**src/rtl/mux16_scan_sampler_if.sv**
```systemverilog
// Bus between a 16-channel scan sampler and its controller: scan request,
// channel mask, mux select/data and the sample handshake.
interface mux16_scan_sampler_if #(
  parameter int N = 3
);
  logic          start;
  logic [15:0]   mask;
  logic [N-1:0]  mux_out;
  logic          s0;
  logic          s1;
  logic          s2;
  logic          s3;
  logic [N-1:0]  data_out;
  logic [3:0]    chan_id;
  logic          out_valid;
  logic          out_ready;
  logic          busy;
  logic          done;

  modport slave (
    input  start, mask, mux_out, out_ready,
    output s0, s1, s2, s3, data_out, chan_id, out_valid, busy, done
  );

  modport master (
    output start, mask, mux_out, out_ready,
    input  s0, s1, s2, s3, data_out, chan_id, out_valid, busy, done
  );
endinterface

```
**src/rtl/mux16_scan_sampler.sv**
```systemverilog
// Scans the enabled channels of an external 16:1 mux in ascending order,
// waits SETTLE cycles after each select change, then offers one sample.
module mux16_scan_sampler #(
  parameter int N      = 3,
  parameter int SETTLE = 1
) (
  input  logic                       clk,
  input  logic                       rst,
  mux16_scan_sampler_if.slave        bus
);

  typedef enum logic [1:0] {
    IDLE,
    SETTLE_W,
    HOLD,
    DONE
  } state_t;

  state_t        state_q, state_d;
  logic [3:0]    sel_q, sel_d;
  logic [3:0]    cnt_q, cnt_d;
  logic [15:0]   mask_r_q, mask_r_d;
  logic [N-1:0]  data_q, data_d;
  logic [3:0]    chan_q, chan_d;
  logic          valid_q, valid_d;
  logic [15:0]   above_mask;

  function automatic logic [3:0] lowest_set(input logic [15:0] v);
    logic [3:0] idx;
    idx = 4'd0;
    for (int i = 15; i >= 0; i--) begin
      if (v[i]) idx = 4'(i);
    end
    return idx;
  endfunction

  // Enabled channels strictly above the current select; lowest of these is next.
  for (genvar gi = 0; gi < 16; gi++) begin : g_above
    assign above_mask[gi] = mask_r_q[gi] && (4'(gi) > sel_q);
  end

  always_ff @(posedge clk or posedge rst) begin
    if (rst) begin
      state_q  <= IDLE;
      sel_q    <= '0;
      cnt_q    <= '0;
      mask_r_q <= '0;
      data_q   <= '0;
      chan_q   <= '0;
      valid_q  <= 1'b0;
    end else begin
      state_q  <= state_d;
      sel_q    <= sel_d;
      cnt_q    <= cnt_d;
      mask_r_q <= mask_r_d;
      data_q   <= data_d;
      chan_q   <= chan_d;
      valid_q  <= valid_d;
    end
  end

  always_comb begin
    state_d  = state_q;
    sel_d    = sel_q;
    cnt_d    = cnt_q;
    mask_r_d = mask_r_q;
    data_d   = data_q;
    chan_d   = chan_q;
    valid_d  = valid_q;

    case (state_q)
      IDLE: begin
        if (bus.start) begin
          mask_r_d = bus.mask;
          if (bus.mask == 16'h0000) begin
            state_d = DONE;
          end else begin
            sel_d   = lowest_set(bus.mask);
            cnt_d   = 4'd0;
            state_d = SETTLE_W;
          end
        end
      end

      SETTLE_W: begin
        cnt_d = cnt_q + 4'd1;
        // The capture edge is the one where the counter reaches SETTLE.
        if (({1'b0, cnt_q} + 5'd1) == 5'(SETTLE)) begin
          data_d  = bus.mux_out;
          chan_d  = sel_q;
          valid_d = 1'b1;
          state_d = HOLD;
        end
      end

      HOLD: begin
        if (bus.out_ready) begin
          valid_d = 1'b0;
          if (|above_mask) begin
            sel_d   = lowest_set(above_mask);
            cnt_d   = 4'd0;
            state_d = SETTLE_W;
          end else begin
            state_d = DONE;
          end
        end
      end

      DONE: begin
        state_d = IDLE;
      end

      default: begin
        state_d = IDLE;
      end
    endcase
  end

  assign bus.s0        = sel_q[0];
  assign bus.s1        = sel_q[1];
  assign bus.s2        = sel_q[2];
  assign bus.s3        = sel_q[3];
  assign bus.data_out  = data_q;
  assign bus.chan_id   = chan_q;
  assign bus.out_valid = valid_q;
  assign bus.busy      = (state_q != IDLE);
  assign bus.done      = (state_q == DONE);

endmodule

```
**src/flat_wrapper.sv**
```systemverilog
// flat-port wrapper written by rule: the top's interface ports become plain ports
module mux16_scan_sampler_flat 
#(
  parameter int N      = 3,
  parameter int SETTLE = 1
)
  (clk, rst, bus_start, bus_mask, bus_mux_out, bus_out_ready, bus_s0, bus_s1, bus_s2, bus_s3, bus_data_out, bus_chan_id, bus_out_valid, bus_busy, bus_done);
  mux16_scan_sampler_if #(.N(N)) bus_i ();
  input  logic clk;
  input  logic rst;
  input wire logic [$bits(bus_i.start)-1:0] bus_start;
  input wire logic [$bits(bus_i.mask)-1:0] bus_mask;
  input wire logic [$bits(bus_i.mux_out)-1:0] bus_mux_out;
  input wire logic [$bits(bus_i.out_ready)-1:0] bus_out_ready;
  output wire logic [$bits(bus_i.s0)-1:0] bus_s0;
  output wire logic [$bits(bus_i.s1)-1:0] bus_s1;
  output wire logic [$bits(bus_i.s2)-1:0] bus_s2;
  output wire logic [$bits(bus_i.s3)-1:0] bus_s3;
  output wire logic [$bits(bus_i.data_out)-1:0] bus_data_out;
  output wire logic [$bits(bus_i.chan_id)-1:0] bus_chan_id;
  output wire logic [$bits(bus_i.out_valid)-1:0] bus_out_valid;
  output wire logic [$bits(bus_i.busy)-1:0] bus_busy;
  output wire logic [$bits(bus_i.done)-1:0] bus_done;
  assign bus_i.start = bus_start;
  assign bus_i.mask = bus_mask;
  assign bus_i.mux_out = bus_mux_out;
  assign bus_i.out_ready = bus_out_ready;
  assign bus_s0 = bus_i.s0;
  assign bus_s1 = bus_i.s1;
  assign bus_s2 = bus_i.s2;
  assign bus_s3 = bus_i.s3;
  assign bus_data_out = bus_i.data_out;
  assign bus_chan_id = bus_i.chan_id;
  assign bus_out_valid = bus_i.out_valid;
  assign bus_busy = bus_i.busy;
  assign bus_done = bus_i.done;
  mux16_scan_sampler #(.N(N), .SETTLE(SETTLE)) u_core (.clk(clk), .rst(rst), .bus(bus_i));
endmodule
```
**config.mk**
```make
export PLATFORM = asap7
export DESIGN_NAME = mux16_scan_sampler_flat
export DESIGN_NICKNAME = d
export VERILOG_FILES = /design/src/rtl/mux16_scan_sampler_if.sv /design/src/rtl/mux16_scan_sampler.sv /design/src/flat_wrapper.sv
export SDC_FILE = /design/constraint.sdc
export NUM_CORES = 1
export LEC_CHECK = 0
export ABC_CLOCK_PERIOD_IN_PS = 920
export BUFFER_PORTS_ARGS = -buffer_cell BUFx4_ASAP7_75t_R
export CAP_MARGIN = 20
export CORE_MARGIN = 1
export CORE_UTILIZATION = 35
export CORNER = WC
export CTS_BUF_LIST = BUFx2_ASAP7_75t_R BUFx4_ASAP7_75t_R BUFx8_ASAP7_75t_R
export CTS_CLUSTER_DIAMETER = 30
export CTS_CLUSTER_SIZE = 24
export DETAILED_ROUTE_END_ITERATION = 8
export PLACE_DENSITY_LB_ADDON = 0.25
export SLEW_MARGIN = 20
export SYNTH_ARGS = -nofsm -noshare
export SYNTH_HDL_FRONTEND = slang
export SYNTH_SLANG_ARGS = --single-unit
export TNS_END_PERCENT = 5
```
**constraint.sdc**
```tcl
# times in ps, capacitances in fF
create_clock -name clk -period 920 [get_ports clk]
set_input_delay 46 -clock clk [delete_from_list [all_inputs] [get_ports clk]]
set_output_delay 46 -clock clk [all_outputs]
set_load 0.5 [all_outputs]
```
==> impl_results.md, run 1 <==
* CTS tree: done
* CP Launch Type: flop
* H-Tree Depth at 2
* I/O pin cnt at 37
* RSZ-0062 raised after global routing: no
* Ys async rst share at 100%
* Die area at 139 µm²
* Routed wl M3 at 304 µm
* Cell family with most CP delay: compound AO/OA/AOI/OAI gates
* Hold bufs inserted after CTS at 1
* FMAX at 1.62 GHz
* Grt ovf at 0
* Crit path buffers/inverters at 1
* Num rows at 36
* Max stage delay on crit path at 179 ps
* Req. time, crit path at 972 ps
* Critical setup path kind: flop to flop
* Share of power burned in registers at 37.9%
* Wl on M2 at 269 µm
* DRC viols at 0
* Area delta synth->final at 19.7%
* Worst skew pair latency at 79 ps
* Die width at 11.8 µm
* Vias in the first global route at 2220
* Hold Crit Class: primary input to flop
* Starting Density at 35.4%
* Commonest non-fill, non-tap cell in the layout: BUFx4
* Synth Flop Type: DFFASRHQNx1
* Max clock buf depth at 2
* Final TNS setup at 0 ps
* Synth warnings at 1
* Die Span Y at 11.8 µm
* # resized after CTS at 0
* CP Cell Sequence: INVx1, AO211x2, AO21x1, OR5x1, OA211x2, NAND2x2, AO22x2
* Final period util at 67.0%
* Commonest cells after routing, fill and taps aside: BUFx4 (36), DFFASRHQNx1 (33), TIEHIx1 (33), INVx1 (29), NAND2x1 (27)
* Logic pwr share at 54.4%
* Net Sw Power at 94.4 µW
* Postcts setup bufs at 0
* Global-route wire length before repair at 1080 µm
* Mapped Area at 33.6 µm²
* Vias/cell at 6.24
* DR WL/cell at 1.65 µm
* Port bufs at 36
* Clk pwr share at 7.7%
* Clock root buffer: BUFx2
* Final Skew at 7.61 ps
* Max Cap Violations at 0
* Largest net degree at the start of global routing at 34
* M4 wire length at 52 µm
* Antenna Cells at 0
* Crit path time final at 616 ps
* Core outline area at 95.0 µm²
* Slew Viols, Final at 0
* GPL Wtd Cong at 0.547
* Final hold vios at 0
* DR pass1 iterations at 4
* Register area share after synthesis at 37.2%
* CP arrival at 669 ps
* Worst path depth at 7
* Total track usage at 6.06%
* Aggregate routed wire length at 650 µm
* Average cell area after synthesis at 0.133 µm²
* Pleak at 360 nW
* Clk slew on worst S/H paths at 53 ps
* Pwr dens at 5630 nW/µm²
* Seq cells post-synth at 33
* Share of layout cells above drive strength 1 at 33.5%
* Hold path depth at 2
* Worst slack, placed at 316 ps
* CTS buffer count at 5
* Cell count after synthesis at 253
* Worst R2R Path Depth at 7
* Crit-path max FO at 15
* Slew HR at 25.3%
* VDD IR max at 1.50 mV
* Setup violators final at 0
* Filler cells at 509
* Detail Route Antenna Nets at 0
* Clk sinks at 33
* Net Sw Frac at 41.6%
* Post-DP HPWL at 507 µm
* R2R Setup Slk at 304 ps
* Status: completed
* CP endpoint kind: flop
* Synth cell types at 37
* Vias at 2459
* Nets@finish at 344
* Worst path slowest cell: DFFASRHQNx1
* Smallest setup slack after layout at 304 ps
* Initial drt markers at 45
* Internal power at 132 µW
* Worst slew pin tran at 239 ps
cells by family (layout without fill, tap and decap cells):
family,Yosys count,count (layout),synth area share (%)
AO/OA/AOI/OAI,84,84,28.0
buffers and inverters,46,83,9.10
flip-flops,33,33,37.2
other,1,33,0.130
AND/OR/NAND/NOR,89,89,25.6
flip-flops by register name, summed over array words and instances (netlist names):
signal	flops
u_core.sel_q	4
u_core.bus.chan_id	4
u_core.mask_r_q	15
u_core.bus.out_valid	1
u_core.state_q	2
u_core.bus.data_out	3
u_core.cnt_q	4
stage by stage:
step	std cells	util [%]	area (µm²)	hold slack (ps)	power, mW
final	394	42.4	40.3	6.90	0.227
after global routing	394	42.4	40.3	0.652	0.238
after CTS	390	42.1	40.0	0.0816	0.228
after detailed placement	381	41.4	39.3	95.8	0.211
after global placement	381	41.4	39.3	94.9	0.211
after floorplan	285	-	35.0	60.8	0.193
cell usage after synthesis (3+ instances only):
| library cell | number | area, µm² |
|---|---|---|
| AND2x2 | 7 | 0.612 |
| AND4x1 | 6 | 0.612 |
| AO21x1 | 19 | 1.66 |
| AO221x1 | 3 | 0.437 |
| AOI21x1 | 13 | 1.52 |
| BUFx2 | 6 | 0.437 |
| BUFx6f | 3 | 0.437 |
| DFFASRHQNx1 | 33 | 12.5 |
| INVx1 | 30 | 1.31 |
| NAND2x1 | 27 | 2.36 |
| NAND2x2 | 3 | 0.437 |
| NOR2x1 | 12 | 1.05 |
| OA211x2 | 3 | 0.350 |
| OA21x2 | 26 | 2.65 |
| OAI21x1 | 8 | 0.933 |
| OAI22x1 | 3 | 0.437 |
| OR2x2 | 10 | 0.875 |
| OR3x1 | 10 | 0.875 |
| OR4x1 | 5 | 0.510 |
| OR5x1 | 3 | 0.350 |
power by group through the flow:
| stage | Clock, mW | Sequential [mW] | Combinational [mW] |
|---|---|---|---|
| 3_3_place_gp | 0 | 0.0874 | 0.123 |
| 3_5_place_dp | 0 | 0.0875 | 0.123 |
| 5_1_grt | 0.0190 | 0.0882 | 0.131 |
| 2_1_floorplan | 0 | 0.0744 | 0.119 |
| 6_report | 0.0174 | 0.0861 | 0.123 |
| 4_1_cts | 0.0179 | 0.0864 | 0.124 |
worst paths after layout:
path                                      start                     end
setup / recovery              u_core.state_q[0]         u_core.sel_q[0]
hold / removal                     bus_mask[14]     u_core.mask_r_q[14]
setup reg to reg              u_core.state_q[0]         u_core.sel_q[0]
hold reg to reg            u_core.bus.out_valid    u_core.bus.out_valid
max in group asynchronous                   rst      u_core.mask_r_q[6]
min in group asynchronous                   rst  u_core.bus.data_out[2]
metal layers:
| metal | part of all wire [%] | up-vias | track usage [%] |
|---|---|---|---|
| M1 | - | 967 | - |
| M2 | 41 | 1351 | 15.0 |
| M3 | 47 | 118 | 10.9 |
| M4 | 8.0 | 23 | 2.04 |
| M5 | 3.5 | 0 | 1.93 |
| M6 | 0 | 0 | 0 |
| M7 | 0 | - | 0 |
cell type report:
| type | count | area [µm²] | share of cell area [%] |
|---|---|---|---|
| Sequential cell | 33 | 12.5 | 31.1 |
| Timing Repair Buffer | 41 | 4.04 | 10.0 |
| Tap cell | 72 | 2.10 | 5.21 |
| Inverter | 34 | 1.59 | 3.95 |
| Tie cell | 33 | 1.44 | 3.58 |
| Clock buffer | 5 | 0.365 | 0.905 |
| Clock inverter | 3 | 0.204 | 0.507 |
| Multi-Input combinational cell | 173 | 18.0 | 44.8 |
Power figures use the tool's default switching activity.
==> run 2: changes to the inputs <==
--- a/config.mk
+++ b/config.mk
@@ -5,7 +5,7 @@
 export SDC_FILE = /design/constraint.sdc
 export NUM_CORES = 1
 export LEC_CHECK = 0
-export ABC_CLOCK_PERIOD_IN_PS = 920
+export ABC_CLOCK_PERIOD_IN_PS = 650
 export BUFFER_PORTS_ARGS = -buffer_cell BUFx4_ASAP7_75t_R
 export CAP_MARGIN = 20
 export CORE_MARGIN = 1
==> constraint.sdc (replaced) <==
# times in ps, capacitances in fF
create_clock -name clk -period 650 [get_ports clk]
set_input_delay 32.5 -clock clk [delete_from_list [all_inputs] [get_ports clk]]
set_output_delay 32.5 -clock clk [all_outputs]
set_load 0.5 [all_outputs]
==> impl_results.md, run 2 (synthesized netlist as in run 1, its figures left out) <==
* Die Span Y at 11.8 µm (unchanged)
* Grt ovf at 0 (unchanged)
* Num rows at 36 (unchanged)
* Setup violators final at 0 (unchanged)
* Die width at 11.8 µm (unchanged)
* Vias/cell at 6.17 (was 6.24)
* Pleak at 377 nW (was 360 nW)
* Largest net degree at the start of global routing at 34 (unchanged)
* Total power at 325 µW (was 227 µW)
* Postcts setup bufs at 0 (unchanged)
* # resized after CTS at 0 (unchanged)
* Max reg flops at 15 (unchanged)
* Finished Cell Area at 41.6 µm² (was 40.3 µm²)
* Clk sinks at 33 (unchanged)
* Detail Route Antenna Nets at 0 (unchanged)
* H-Tree Depth at 2 (unchanged)
* Pwr dens at 7810 nW/µm² (was 5630 nW/µm²)
* Vias in the first global route at 2258 (was 2220)
* CP endpoint kind: flop (unchanged)
* CP Launch Type: flop (unchanged)
* Final hold vios at 0 (unchanged)
* Share of layout cells above drive strength 1 at 37.1% (was 33.5%)
* Final hold slack at 9.22 ps (was 6.90 ps)
* Worst slew pin tran at 226 ps (was 239 ps)
* Total track usage at 6.03% (was 6.06%)
* Max Cap Violations at 0 (unchanged)
* Placed Cells at 385 (was 381)
* Commonest cells after routing, fill and taps aside: BUFx4 (36), DFFASRHQNx1 (33), TIEHIx1 (33), INVx1 (29), BUFx2 (28) (was BUFx4 (36), DFFASRHQNx1 (33), TIEHIx1 (33), INVx1 (29), NAND2x1 (27))
* Area delta synth->final at 23.6% (was 19.7%)
* CTS tree: done (unchanged)
* I/O pin cnt at 37 (unchanged)
* DRC viols at 0 (unchanged)
* Core outline area at 95.0 µm² (unchanged)
* Crit-path max FO at 9 (was 15)
* VDD IR max at 1.93 mV (was 1.50 mV)
* Req. time, crit path at 701 ps (was 972 ps)
* RSZ-0062 raised after global routing: no (unchanged)
* Final TNS setup at 0 ps (unchanged)
* Slew Viols, Final at 0 (unchanged)
* Critical setup path kind: flop to flop (unchanged)
* Post-Layout Cell Count at 412 (was 394)
* Clock root buffer: BUFx2 (unchanged)
* Crit path time final at 598 ps (was 616 ps)
* FMAX at 1.67 GHz (was 1.62 GHz)
* DR pass1 iterations at 4 (unchanged)
* Slew HR at 29.4% (was 25.3%)
* Filler cells at 522 (was 509)
* Global-route wire length before repair at 1080 µm (about the same)
* Max clock buf depth at 2 (unchanged)
* GPL Wtd Cong at 0.570 (was 0.547)
* Initial drt markers at 53 (was 45)
* CP arrival at 649 ps (was 669 ps)
* Port bufs at 36 (unchanged)
* Final Skew at 8.60 ps (was 7.61 ps)
* Hold Crit Class: primary input to asynchronous set/reset pin (was primary input to flop)
* Nets@finish at 362 (was 344)
* Most flop-heavy register: u_core.mask_r_q (unchanged)
* Clk slew on worst S/H paths at 56 ps (was 53 ps)
* Starting Density at 35.4% (unchanged)
* Worst skew pair latency at 79 ps (about the same)
* Final period util at 92.0% (was 67.0%)
* Die area at 139 µm² (unchanged)
* CTS buffer count at 5 (unchanged)
* Antenna Cells at 0 (unchanged)
* Status: completed (unchanged)
* Vias at 2541 (was 2459)
* Aggregate routed wire length at 670 µm (was 650 µm)
* Commonest non-fill, non-tap cell in the layout: BUFx4 (unchanged)
* Placed Instance Area at 39.6 µm² (was 39.3 µm²)
* Post-DP HPWL at 509 µm (was 507 µm)
* DR WL/cell at 1.63 µm (was 1.65 µm)
-- run 2: worst paths after layout --
kind | cells past startpoint | to | slack [ps] | startpoint
worst max-delay path | 8 | u_core.sel_q[0] | 52 | u_core.sel_q[3]
worst min-delay path | 2 | u_core.bus.chan_id[0] | 9 | rst
worst max register to register | 8 | u_core.sel_q[0] | 52 | u_core.sel_q[3]
worst min register to register | 2 | u_core.bus.out_valid | 98 | u_core.bus.out_valid
max in group asynchronous | 2 | u_core.mask_r_q[13] | 579 | rst
min in group clk | 4 | u_core.bus.out_valid | 12 | bus_out_ready
-- run 2: metal layers --
metal / up-vias / GRT usage (%) / wire (µm)
M7: - / 0 / 0
M6: 0 / 0 / 0
M5: 0 / 1.78 / 23
M4: 24 / 1.51 / 43
M3: 121 / 11.7 / 327
M2: 1393 / 14.6 / 276
M1: 1003 / - / -
-- run 2: worst max-delay path, stage by stage, from the launching register on --
cell,delay (ps)
DFFASRHQNx1,167
BUFx2,74
NOR2x1,22
OAI21x1,22
AO22x1,47
OR5x1,74
OA211x2,83
NAND2x2,36
AO22x2,43
-- run 2: layout make-up --
type | instances | area [µm²] | share of cell area (%)
well taps | 72 | 2.10 | 5.05
repair buffers | 59 | 5.35 | 12.9
flip-flops and latches | 33 | 12.5 | 30.1
tie cells | 33 | 1.44 | 3.47
inverters | 34 | 1.59 | 3.82
clock inverters | 3 | 0.204 | 0.491
multi-input cells | 173 | 18.0 | 43.3
clock buffers | 5 | 0.365 | 0.877
-- run 2: timing repair --
action                                  4_1_cts  5_1_grt
hold endpoints to repair                     19        0
hold buffers                                 19        0
endpoints found under the setup margin        0        0
-- run 2: stage by stage --
step / setup slack (ps) / utilization [%]
floorplan: 128 / -
global placement: 73.9 / 41.7
detailed placement: 66.0 / 41.7
CTS: 56.6 / 43.8
global route: 40.1 / 43.8
finish: 51.7 / 43.8
-- run 2: report_power, final --
| part | internal, mW | switching [mW] | total [mW] |
|---|---|---|---|
| Combinational | 0.0982 | 0.0896 | 0.188 |
| Clock | 0.00747 | 0.0171 | 0.0245 |
| Sequential | 0.0832 | 0.0291 | 0.112 |
| Total | 0.189 | 0.136 | 0.325 |
